--- src/rtl/cpubus_init_cc.sv ---
// Processor-bus initiator: turns a one-cycle local read/write request into a
// single pce_/prnw bus cycle (setup, strobe, hold) and returns a one-cycle ack.
module cpubus_init_cc #(
    parameter int AW     = 16,
    parameter int DW     = 16,
    parameter int SETUP  = 2,
    parameter int STROBE = 12,
    parameter int HOLD   = 2
) (
    input  logic          clk,
    input  logic          rst_,
    input  logic          req,
    input  logic          rnw,
    input  logic [AW-1:0] addr,
    input  logic [DW-1:0] wdata,
    output logic          busy,
    output logic          ack,
    output logic [DW-1:0] rdata,
    output logic          pce_,
    output logic          prnw,
    output logic [AW-1:0] pa,
    output logic [DW-1:0] pdo,
    output logic          pdoe,
    input  logic [DW-1:0] pdi
);

    typedef enum logic [1:0] {S_IDLE, S_SETUP, S_STRB, S_HOLD} state_t;

    localparam logic [7:0] SETUP_LD  = 8'(SETUP - 1);
    localparam logic [7:0] STROBE_LD = 8'(STROBE - 1);
    localparam logic [7:0] HOLD_LD   = 8'(HOLD - 1);

    state_t        state_reg, state_next;
    logic [7:0]    count_reg, count_next;
    logic          busy_reg, busy_next;
    logic          ack_reg, ack_next;
    logic [DW-1:0] rdata_reg, rdata_next;
    logic          pce_reg, pce_next;
    logic          prnw_reg, prnw_next;
    logic [AW-1:0] pa_reg, pa_next;
    logic [DW-1:0] pdo_reg, pdo_next;
    logic          pdoe_reg, pdoe_next;

    always_ff @(posedge clk or negedge rst_) begin
        if (!rst_) begin
            state_reg <= S_IDLE;
            count_reg <= '0;
            busy_reg  <= 1'b0;
            ack_reg   <= 1'b0;
            rdata_reg <= '0;
            pce_reg   <= 1'b1;
            prnw_reg  <= 1'b1;
            pa_reg    <= '0;
            pdo_reg   <= '0;
            pdoe_reg  <= 1'b0;
        end else begin
            state_reg <= state_next;
            count_reg <= count_next;
            busy_reg  <= busy_next;
            ack_reg   <= ack_next;
            rdata_reg <= rdata_next;
            pce_reg   <= pce_next;
            prnw_reg  <= prnw_next;
            pa_reg    <= pa_next;
            pdo_reg   <= pdo_next;
            pdoe_reg  <= pdoe_next;
        end
    end

    // Every registered output holds unless the current phase says otherwise;
    // the bus side is therefore frozen for the whole strobe.
    always_comb begin
        state_next = state_reg;
        count_next = count_reg;
        busy_next  = busy_reg;
        ack_next   = 1'b0;
        rdata_next = rdata_reg;
        pce_next   = pce_reg;
        prnw_next  = prnw_reg;
        pa_next    = pa_reg;
        pdo_next   = pdo_reg;
        pdoe_next  = pdoe_reg;
        case (state_reg)
            S_IDLE: begin
                pce_next = 1'b1;
                if (req) begin
                    pa_next    = addr;
                    prnw_next  = rnw;
                    pdo_next   = wdata;
                    pdoe_next  = ~rnw;
                    busy_next  = 1'b1;
                    count_next = SETUP_LD;
                    state_next = S_SETUP;
                end
            end
            S_SETUP: begin
                if (count_reg == 8'd0) begin
                    pce_next   = 1'b0;
                    count_next = STROBE_LD;
                    state_next = S_STRB;
                end else begin
                    count_next = count_reg - 8'd1;
                end
            end
            S_STRB: begin
                if (count_reg == 8'd0) begin
                    pce_next = 1'b1;
                    // pdi is taken from the final strobe cycle, when the slave has settled
                    if (prnw_reg) begin
                        rdata_next = pdi;
                    end
                    count_next = HOLD_LD;
                    state_next = S_HOLD;
                end else begin
                    count_next = count_reg - 8'd1;
                end
            end
            S_HOLD: begin
                if (count_reg == 8'd0) begin
                    busy_next  = 1'b0;
                    ack_next   = 1'b1;
                    pdoe_next  = 1'b0;
                    prnw_next  = 1'b1;
                    state_next = S_IDLE;
                end else begin
                    count_next = count_reg - 8'd1;
                end
            end
            default: begin
                pce_next   = 1'b1;
                state_next = S_IDLE;
            end
        endcase
    end

    assign busy  = busy_reg;
    assign ack   = ack_reg;
    assign rdata = rdata_reg;
    assign pce_  = pce_reg;
    assign prnw  = prnw_reg;
    assign pa    = pa_reg;
    assign pdo   = pdo_reg;
    assign pdoe  = pdoe_reg;

endmodule

--- config.mk ---
export PLATFORM = ihp-sg13g2
export DESIGN_NAME = cpubus_init_cc
export DESIGN_NICKNAME = d
export VERILOG_FILES = /design/src/rtl/cpubus_init_cc.sv
export SDC_FILE = /design/constraint.sdc
export NUM_CORES = 1
export LEC_CHECK = 0
export ABC_AREA = 1
export BUFFER_PORTS_ARGS = -buffer_cell sg13g2_buf_2
export CORE_MARGIN = 35
export CORE_UTILIZATION = 40
export CTS_CLUSTER_SIZE = 8
export DETAILED_ROUTE_END_ITERATION = 8
export GPL_TIMING_DRIVEN = 0
export HOLD_SLACK_MARGIN = 0.1
export MAX_ROUTING_LAYER = Metal4
export PLACE_DENSITY = 0.77
export SLEW_MARGIN = 20
export SYNTH_ARGS = -nofsm -noshare
export SYNTH_HDL_FRONTEND = slang
export SYNTH_SLANG_ARGS = --single-unit
--- constraint.sdc ---
create_clock -name clk -period 1.6 [get_ports clk]
set_input_delay 0.08 -clock clk [delete_from_list [all_inputs] [get_ports clk]]
set_output_delay 0.08 -clock clk [all_outputs]
set_load 0.01 [all_outputs]
==> results of run 1 <==
final cells by class:
type,instances,share of cell area [%]
flip-flops and latches,63,43.8
repair buffers,176,27.2
multi-input cells,123,19.5
clock buffers,17,5.56
inverters,31,2.42
plain buffers,8,1.42
clock inverters,1,0.0772
metrics by stage:
step / hold slack, ns / total power, W
5_1_grt: 0.109 / 0.00627
4_1_cts: 0.109 / 0.00600
2_1_floorplan: 0.177 / 0.00400
3_5_place_dp: 0.258 / 0.00474
3_3_place_gp: 0.254 / 0.00468
6_report: 0.101 / 0.00597
cells by family after synthesis:
| logic type | count (synthesis) | share of synthesized area [%] |
|---|---|---|
| simple gates | 57 | 9.67 |
| buf+inv | 39 | 5.72 |
| flops | 63 | 65.2 |
| mux | 32 | 12.3 |
| compound gates | 30 | 5.87 |
| xor+xnor | 4 | 1.23 |
placed cells by master, fill, tap and decap left out, drive strengths merged:
cell	Yosys	layout
xnor2	4	4
dlygate4sd3	0	50
a22oi	1	1
nand2b	3	3
nor3	3	3
nand2	40	40
nand4	1	1
a21o	1	1
nor2	4	4
buf	8	151
nor2b	4	4
dfrbpq	63	63
inv	31	32
a21oi	6	6
mux2	32	32
nand3	1	1
o21ai	22	22
and2	1	1
critical path, stage by stage, from the launching register on:
cell      delay, ns
dfrbpq_1       0.23
nor2_2         0.09
nand4_1        0.21
nor3_2         0.14
nand2_1        0.13
inv_2          0.07
nand2_2        0.11
buf_4          0.11
buf_1          0.15
nand2_1        0.09
o21ai_1        0.07
power by group through the flow:
stage | combinational, W | clock (W) | sequential, W
2_1_floorplan | 0.000619 | 0 | 0.00338
3_3_place_gp | 0.00139 | 0 | 0.00329
3_5_place_dp | 0.00145 | 0 | 0.00329
4_1_cts | 0.00151 | 0.00120 | 0.00329
5_1_grt | 0.00166 | 0.00126 | 0.00335
6_report | 0.00151 | 0.00117 | 0.00330
path summary, 6_finish.rpt:
| check | endpoint | slack (ns) | cells after the start |
|---|---|---|---|
| hold reg to reg | rdata[14]$_DFFE_PN0P_ | 0.28 | 2 |
| max in group asynchronous | rdata[11]$_DFFE_PN0P_ | 0.92 | 4 |
| setup reg to reg | rdata[3]$_DFFE_PN0P_ | 0.07 | 10 |
| hold / removal | prnw$_DFFE_PN1P_ | 0.10 | 2 |
| setup / recovery | rdata[3]$_DFFE_PN0P_ | 0.07 | 10 |
| min in group clk | rdata[14]$_DFFE_PN0P_ | 0.28 | 2 |
metal layers:
layer	part of all wire [%]	up-vias	routed length, um
Metal5	0	-	0
Metal4	1.5	0	187
Metal3	42	39	5320
Metal2	56	994	7100
Metal1	-	1169	-
timing repair:
action	CTS	global route
gates resized for setup	0	0
hold buffers	50	0
setup endpoints to repair	0	19
setup buffers	0	5
hold endpoints to repair	52	0
==> metrics.md, run 1 <==
| Metric | Value |
|---|---|
| # rows | 28 |
| Warning count from the yosys run | 1 |
| Register area | a little over 0.003 mm2 |
| Die X | between 150 and 200 um |
| Worst slack at placement | roughly 0.041 ns |
| Clk root buf | buf_4 |
| Routed wire length per instance | ~30 um |
| Vias in the first global route | roughly 2400 |
| Syn-to-layout area delta | 49.0% |
| Die ar. | approximately 0.032 mm2 |
| Clock transition at path regs | roughly 0.030 ns |
| Tot GR Track Use | 7.42% |
| Most common cell in the netlist | dfrbpq_1 |
| Final HPWL from detailed placement | 9.30 mm |
| CP required | between 1.5 and 2 ns |
| Initial Util | about two fifths |
| Metal4 usage in global routing | less than 1% |
| CTS max path bufs | 2 |
| Setup crit start kind | register |
| Number of tapcells | 0 |
| Clk sink count | 63 |
| Max Slew Vio Count | 0 |
| Status | finished, violations left |
| Synthesized instance count | between 200 and 250 |
| Synth Flop Type | dfrbpq_1 |
| Slew HR | about nine tenths |
| Metal2 Use GR | between 10% and 20% |
| I/O pin count | 105 |
| Clock Skew | between 0.004 and 0.005 ns |
| Layout fillers | 572 |
| Core area | around 0.011 mm2 |
| Pwr per Cell Area | around 850 mW/mm2 |
| Worst setup path start | count_reg[0]$_DFFE_PN0P_ |
| Post-synthesis instance area | between 0.004 and 0.005 mm2 |
| Final Cell Area | ~0.007 mm2 |
| Final Cycle Share | around 95% |
| Share of cells above drive strength 1 | a little under a third |
| Largest net degree at the start of global routing | 17 |
| Antenna Cells | 0 |
| Maximum clock frequency | between 600 and 700 MHz |
| Crit path time final | between 1.5 and 2 ns |
| Internal power | roughly 0.0046 W |
| Share of total power in sequential cells | a little under three fifths |
| Max-fanout violation count | 1 |
| GRT Max-Usage Layer | Metal2 |
| Final WS setup | about 0.075 ns |
| Peak VDD IR | around 0.007 V |
| Cell Count Post-Placement | around 350 |
| Seq/Total Area, Yosys | about two thirds |
| First-pass GRT wire length | 18.1 mm |
| Multi-input logic area | roughly 0.0014 mm2 |
| Comb power frac | around 25% |
| Antenna-violating nets left | 0 |
| Hold crit path type | in -> async |
| Initial DRC count | ~110 |
| Number of distinct library cells after synthesis | 24 |
| Num CTS Buffers | 17 |
| Gpl congestion | between 0.6 and 0.7 |
| Largest cells by area after synthesis | dfrbpq_1 (65%), mux2_1 (12%), nand2_1 (5.8%), o21ai_1 (4.2%), inv_1 (3.5%) |
| R2r startpoint | count_reg[0]$_DFFE_PN0P_ |
| Post-place instance area | 0.00580 mm2 |
| # setup viols final | 0 |
| Leak | around 340 nW |
| Worst-path fanout max | 8 |
| CTS tree | done |
| Initial antenna violation count | 0 |
| DRT Pass-1 Iters | 4 |
| Final core occ | between 60% and 70% |
| Setup_tns | 0 ns |
| Port-buffer cells | approximately 100 |
| Die height | 179 um |
| Yosys top cell by area | dfrbpq_1 |
| GR Metal3 Demand/Resource | 8.09% |
| Non-Filler Instances | 419 |
| Worst-Margin Slew | roughly 0.24 ns |
| Routed WL | roughly 13 mm |
| DR vias/cell | between 5 and 6 |
| # DRC | 0 |
| Via Count | between 2000 and 2500 |
| Clock power share | 19.6% |
| Final net count | about 470 |
| Final hold viol count | 0 |
| Net Sw Frac | around 23% |
| Crit Path Class | reg -> reg |
| Remaining global-route overflow | 0 |
| Most frequent cells after synthesis | dfrbpq_1 (63), nand2_1 (38), mux2_1 (32) |
| Synth Net Count | 277 |
| Clock Latency Late Sink | between 0.3 and 0.4 ns |
| Failing checks | max-fanout violations |
| WP data arrival | 1.73 ns |
| Avg Cell Area, Syn | 21.0 um2 |
| Total of max-cap violations | 0 |
| H-Tree Depth | 4 |
| FF+latch count, synth | 63 |
| Crit. End Element | register |
| Sw Pwr | 0.00136 W |
| Top-area cell type share of the netlist area | 65.2% |
No activity file was read; power rests on OpenSTA's default activity.
==> run 2: changes to the inputs <==
Settings changed: PLACE_DENSITY 0.77 to unset, PLACE_DENSITY_LB_ADDON set to 0.25.
==> metrics.md, run 2 (synthesis gave the netlist of run 1 again) <==
| Metric | Value |
|---|---|
| Status | finished, violations left (unchanged) |
| Failing checks | max-fanout violations (unchanged) |
| Largest net degree at the start of global routing | 17 (unchanged) |
| # DRC | 0 (unchanged) |
| H-Tree Depth | 4 (unchanged) |
| Initial antenna violation count | 0 (unchanged) |
| R2r startpoint | count_reg[0]$_DFFE_PN0P_ (unchanged) |
| Final core occ | 61.3% (was 61.4%) |
| WL Metal4 | 101 um (was 187 um) |
| Antenna-violating nets left | 0 (unchanged) |
| Cell Count Post-Placement | 346 (unchanged) |
| Crit. End Element | register (unchanged) |
| Clock transition at path regs | 0.03 ns (about the same) |
| CTS tree | done (unchanged) |
| Worst setup path end | count_reg[5]$_DFFE_PN0P_ (was rdata[3]$_DFFE_PN0P_) |
| Setup_tns | 0 ns (unchanged) |
| DRT Pass-1 Iters | 5 (was 4) |
| Final net count | 470 (was 472) |
| Port-buffer cells | 104 (unchanged) |
| Commonest cells after routing, fill and taps aside | buf_2 (106), dfrbpq_1 (63), dlygate4sd3_1 (50) (unchanged) |
| Core area | 0.0115 mm2 (unchanged) |
| Crit Path Class | reg -> reg (unchanged) |
| Max-fanout violation count | 1 (unchanged) |
| Final hold viol count | 0 (unchanged) |
| Commonest non-fill, non-tap cell in the layout | buf_2 (unchanged) |
| Tot GR Track Use | 7.13% (was 7.42%) |
| Routed wire length per instance | 28.9 um (was 30.1 um) |
| WL Metal2 | 7.13 mm (was 7.10 mm) |
| Initial Util | 41.2% (unchanged) |
| Initial DRC count | 96 (was 108) |
| Pwr per Cell Area | 846 mW/mm2 (was 848 mW/mm2) |
| Worst R2R Setup Slack | 0.10 ns (was 0.07 ns) |
| Number of tapcells | 0 (unchanged) |
| Vias in the first global route | 2244 (was 2360) |
| CTS max path bufs | 2 (unchanged) |
| Leak | 342 nW (was 340 nW) |
| Worst-Margin Slew | 0.247 ns (was 0.239 ns) |
| Gpl congestion | 0.674 (was 0.694) |
| Layout fillers | 566 (was 572) |
| Routed WL | 12.0 mm (was 12.6 mm) |
| Worst R2R Path Depth | 11 (was 10) |
| Non-Filler Instances | 417 (was 419) |
| Crit path time final | 1.50 ns (was 1.53 ns) |
| WP data arrival | 1.71 ns (was 1.73 ns) |
| FF-to-FF End | count_reg[5]$_DFFE_PN0P_ (was rdata[3]$_DFFE_PN0P_) |
| Design Power | 0.00595 W (was 0.00597 W) |
| Via Count | 2109 (was 2202) |
| Final Cycle Share | 93.6% (was 95.3%) |
| Post-CTS sizing | 0 (unchanged) |
| Hold crit path type | in -> async (unchanged) |
| Clock Skew | 0.00241 ns (was 0.00413 ns) |
| Slew HR | 90.1% (was 90.5%) |
| First-pass GRT wire length | 17.2 mm (was 18.1 mm) |
| Setup crit start kind | register (unchanged) |
| Max Slew Vio Count | 0 (unchanged) |
| CP required | 1.81 ns (was 1.80 ns) |
| Clk sink count | 63 (unchanged) |
| Clock Latency Late Sink | 0.33 ns (about the same) |
| Maximum clock frequency | 668 MHz (was 656 MHz) |
| Die height | 179 um (unchanged) |
| I/O pin count | 105 (unchanged) |
| Antenna Cells | 0 (unchanged) |
| Share of cells above drive strength 1 | 31.9% (was 31.5%) |
| Die X | 179 um (unchanged) |
| Peak VDD IR | 0.0104 V (was 0.00699 V) |
| DR vias/cell | 5.06 (was 5.26) |
| # rows | 28 (unchanged) |
| Total of max-cap violations | 0 (unchanged) |
| Die ar. | 0.0319 mm2 (unchanged) |
| # setup viols final | 0 (unchanged) |
| Remaining global-route overflow | 0 (unchanged) |
| Worst-path fanout max | 8 (unchanged) |
| Worst setup path start | count_reg[0]$_DFFE_PN0P_ (unchanged) |
| Clk root buf | buf_4 (unchanged) |
| Final HPWL from detailed placement | 9.12 mm (was 9.30 mm) |
| Num CTS Buffers | 17 (unchanged) |
| Syn-to-layout area delta | 48.8% (was 49.0%) |
| Metal3 WL | 4.81 mm (was 5.32 mm) |
[run 2: changes by cell type in the layout (fill, tap and decap cells not counted), sizes merged]
cell	change
buf	-2
[run 2: how the worst min path moves through the flow]
stage / start / endpoint / slack [ns]
5_1_grt: rst_ / pdo[11]$_DFFE_PN0P_ / 0.26
3_3_place_gp: pdi[1] / rdata[1]$_DFFE_PN0P_ / 0.26
2_1_floorplan: rst_ / ack$_DFF_PN0_ / 0.18
3_5_place_dp: pdi[13] / rdata[13]$_DFFE_PN0P_ / 0.26
4_1_cts: rst_ / pdo[11]$_DFFE_PN0P_ / 0.25
6_report: rst_ / pdoe$_DFFE_PN0P_ / 0.24
[run 2: critical path, cell delays in order (launching register included)]
cell      delay (ns)
dfrbpq_1        0.22
nor2_2          0.09
nand4_1         0.13
buf_4           0.12
nor3_2          0.10
nand3_1         0.24
nand2_2         0.09
buf_8           0.08
buf_1           0.15
nor2b_1         0.07
nand2_1         0.04
nand2_1         0.05
[run 2: power by group]
group	switching (W)	total (W)	internal, W
Clock	0.000418	0.00117	0.000753
Sequential	0.000246	0.00329	0.00305
Combinational	0.000672	0.00149	0.000817
Total	0.00134	0.00595	0.00462
[run 2: layout make-up]
class	count	area, um2	area share, %
Clock inverter	1	5.44	0.0773
Multi-Input combinational cell	123	1370	19.5
Sequential cell	63	3090	43.8
Inverter	31	171	2.42
Timing Repair Buffer	174	1910	27.2
Clock buffer	17	392	5.57
Buffer	8	99.8	1.42
[run 2: layer usage]
layer,vias to the layer above,share of wire (%),track usage (%)
Metal1,1158,-,-
Metal4,0,0.84,0
Metal5,-,0,-
Metal3,27,40,7.47
Metal2,924,59,13.8
[run 2: what timing repair did]
action | CTS | global route
setup endpoints to repair | 0 | 19
hold endpoints to repair | 52 | 0
setup buffers | 0 | 3
hold buffers | 50 | 0
[run 2: metrics by stage]
step	area [um2]	setup slack, ns	hold slack, ns
2_1_floorplan	4730	0.443	0.177
3_3_place_gp	5670	0.229	0.255
3_5_place_dp	5800	0.0375	0.258
4_1_cts	7010	0.0263	0.249
5_1_grt	7040	-0.0262	0.258
6_report	7040	0.103	0.243
==> run 3: changes to the inputs <==
Clock period 1.6 ns to 1.9 ns, I/O delays scaled along.
==> metrics.md, run 3 (synthesis gave the netlist of run 1 again) <==
| Metric | Value |
|---|---|
| Hold Crit Depth | 5 |
| Setup_tns | 0 ns (unchanged) |
| DRT Pass-1 Iters | 5 (unchanged) |
| Worst-Margin Slew | 0.279 ns (was 0.247 ns) |
| Status | finished, violations left (unchanged) |
| FF-to-FF End | count_reg[5]$_DFFE_PN0P_ (unchanged) |
| Leak | 344 nW (was 342 nW) |
| Worst R2R Setup Slack | 0.34 ns (was 0.10 ns) |
| Core area | 0.0115 mm2 (unchanged) |
| Initial DRC count | 93 (was 96) |
| Clk sink count | 63 (unchanged) |
| Hold endpoint | count_reg[0]$_DFFE_PN0P_ |
| R2r startpoint | count_reg[0]$_DFFE_PN0P_ (unchanged) |
| Final net count | 466 (was 470) |
| Post CTS Setup Buffer Count | 0 (unchanged) |
| Peak VDD IR | 0.00872 V (was 0.0104 V) |
| Failing checks | max-fanout violations (unchanged) |
| Antenna Cells | 0 (unchanged) |
| Die height | 179 um (unchanged) |
| Post-place instance area | 0.00580 mm2 (unchanged) |
| Commonest non-fill, non-tap cell in the layout | buf_2 (unchanged) |
| Antenna-violating nets left | 0 (unchanged) |
| Number of tapcells | 0 (unchanged) |
| Hold crit path type | in -> reg (was in -> async) |
| Worst slack at placement | 0.338 ns (was 0.0375 ns) |
| Port-buffer cells | 104 (unchanged) |
| Max Slew Vio Count | 0 (unchanged) |
| Initial antenna violation count | 0 (unchanged) |
| Crit. End Element | register (unchanged) |
| Clock Skew | 0.00276 ns (was 0.00241 ns) |
| Largest net degree at the start of global routing | 17 (unchanged) |
| Design Power | 0.00500 W (was 0.00595 W) |
| Share of cells above drive strength 1 | 32.0% (was 31.9%) |
| Layout fillers | 568 (was 566) |
| WP data arrival | 1.76 ns (was 1.71 ns) |
| CP required | 2.11 ns (was 1.81 ns) |
| Vias in the first global route | 2238 (was 2244) |
| RSZ-0062 raised after global routing | false |
| Worst-path fanout max | 8 (unchanged) |
| Final core occ | 60.9% (was 61.3%) |
| Register area | 0.00309 mm2 (unchanged) |
| I/O pin count | 105 (unchanged) |
| Gpl congestion | 0.674 (unchanged) |
| Clk root buf | buf_4 (unchanged) |
| DR vias/cell | 5.07 (was 5.06) |
| Clock Latency Late Sink | 0.33 ns (about the same) |
| Via Count | 2092 (was 2109) |
| Remaining global-route overflow | 0 (unchanged) |
| Initial Util | 41.2% (unchanged) |
| Final hold viol count | 0 (unchanged) |
| Final WS setup | 0.345 ns (was 0.103 ns) |
| Routed WL | 11.9 mm (was 12.0 mm) |
| Pwr per Cell Area | 714 mW/mm2 (was 846 mW/mm2) |
| Post-CTS sizing | 0 (unchanged) |
| CTS tree | done (unchanged) |
| Tot GR Track Use | 7.13% (unchanged) |
| Maximum clock frequency | 643 MHz (was 668 MHz) |
| Multi-input logic area | 0.00137 mm2 (unchanged) |
| Crit path time final | 1.56 ns (was 1.50 ns) |
| First-pass GRT wire length | 17.2 mm (about the same) |
| Syn-to-layout area delta | 47.9% (was 48.8%) |
| CTS max path bufs | 2 (unchanged) |
| Total of max-cap violations | 0 (unchanged) |
| # rows | 28 (unchanged) |
| Final Cycle Share | 81.9% (was 93.6%) |
| Worst R2R Path Depth | 10 (was 11) |
| Final HPWL from detailed placement | 9.12 mm (unchanged) |
| Crit Path Class | reg -> reg (unchanged) |
| Slew HR | 88.9% (was 90.1%) |
| Die ar. | 0.0319 mm2 (unchanged) |
| Routed wire length per instance | 28.9 um (about the same) |
| # setup viols final | 0 (unchanged) |
| Clock transition at path regs | 0.03 ns (about the same) |
| # DRC | 0 (unchanged) |
| Num CTS Buffers | 17 (unchanged) |
| Setup crit start kind | register (unchanged) |
| Hold Startpoint | req |
| Die X | 179 um (unchanged) |
| Final Cell Area | 0.00699 mm2 (was 0.00704 mm2) |
| Commonest cells after routing, fill and taps aside | buf_2 (106), dfrbpq_1 (63), dlygate4sd3_1 (49) (was buf_2 (106), dfrbpq_1 (63), dlygate4sd3_1 (50)) |
| Max-fanout violation count | 1 (unchanged) |
| H-Tree Depth | 4 (unchanged) |
run 3: worst max path at each step:
stage	startpoint	endpoint	slack (ns)	cells after the start
floorplan	count_reg[0]$_DFFE_PN0P_	count_reg[5]$_DFFE_PN0P_	0.74	9
global placement	count_reg[0]$_DFFE_PN0P_	count_reg[5]$_DFFE_PN0P_	0.53	9
detailed placement	count_reg[0]$_DFFE_PN0P_	count_reg[5]$_DFFE_PN0P_	0.34	10
CTS	count_reg[0]$_DFFE_PN0P_	count_reg[5]$_DFFE_PN0P_	0.33	10
global route	count_reg[0]$_DFFE_PN0P_	count_reg[6]$_DFFE_PN0P_	0.18	9
finish	count_reg[0]$_DFFE_PN0P_	count_reg[5]$_DFFE_PN0P_	0.34	10
run 3: final cells by class:
| type | count | share of cell area [%] |
|---|---|---|
| Buffer | 8 | 1.43 |
| Inverter | 31 | 2.44 |
| Timing Repair Buffer | 170 | 26.7 |
| Clock inverter | 1 | 0.0778 |
| Sequential cell | 63 | 44.1 |
| Multi-Input combinational cell | 123 | 19.6 |
| Clock buffer | 17 | 5.60 |
run 3: power breakdown:
part | switching [W] | internal, W
clock | 0.000352 | 0.000634
sequential | 0.000207 | 0.00256
combinational | 0.000561 | 0.000678
total | 0.00112 | 0.00388
run 3: worst max-delay path: stages (launching register included):
cell	delay, ns
dfrbpq_1	0.22
nor2_2	0.09
nand4_1	0.26
nor3_2	0.15
nand3_1	0.24
nand2_2	0.09
buf_8	0.09
buf_1	0.15
nor2b_1	0.06
nand2_1	0.04
nand2_1	0.05
run 3: routing by layer:
layer | vias to the layer above | GRT usage [%] | share of wire, % | wire, um
Metal5 | - | - | 0 | 0
Metal4 | 0 | 0 | 0.70 | 84
Metal3 | 22 | 7.47 | 40 | 4780
Metal2 | 919 | 13.8 | 59 | 7080
Metal1 | 1151 | - | - | -
run 3: what timing repair did:
item                                    in CTS  in global routing
endpoints found under the setup margin       0                  0
hold buffers                                49                  0
hold endpoints to repair                    50                  0
run 3: metrics by stage:
| stage | instances | hold slack (ns) |
|---|---|---|
| floorplan | 225 | 0.192 |
| global placement | 329 | 0.270 |
| detailed placement | 346 | 0.273 |
| CTS | 413 | 0.101 |
| global route | 413 | 0.123 |
| finish | 413 | 0.115 |
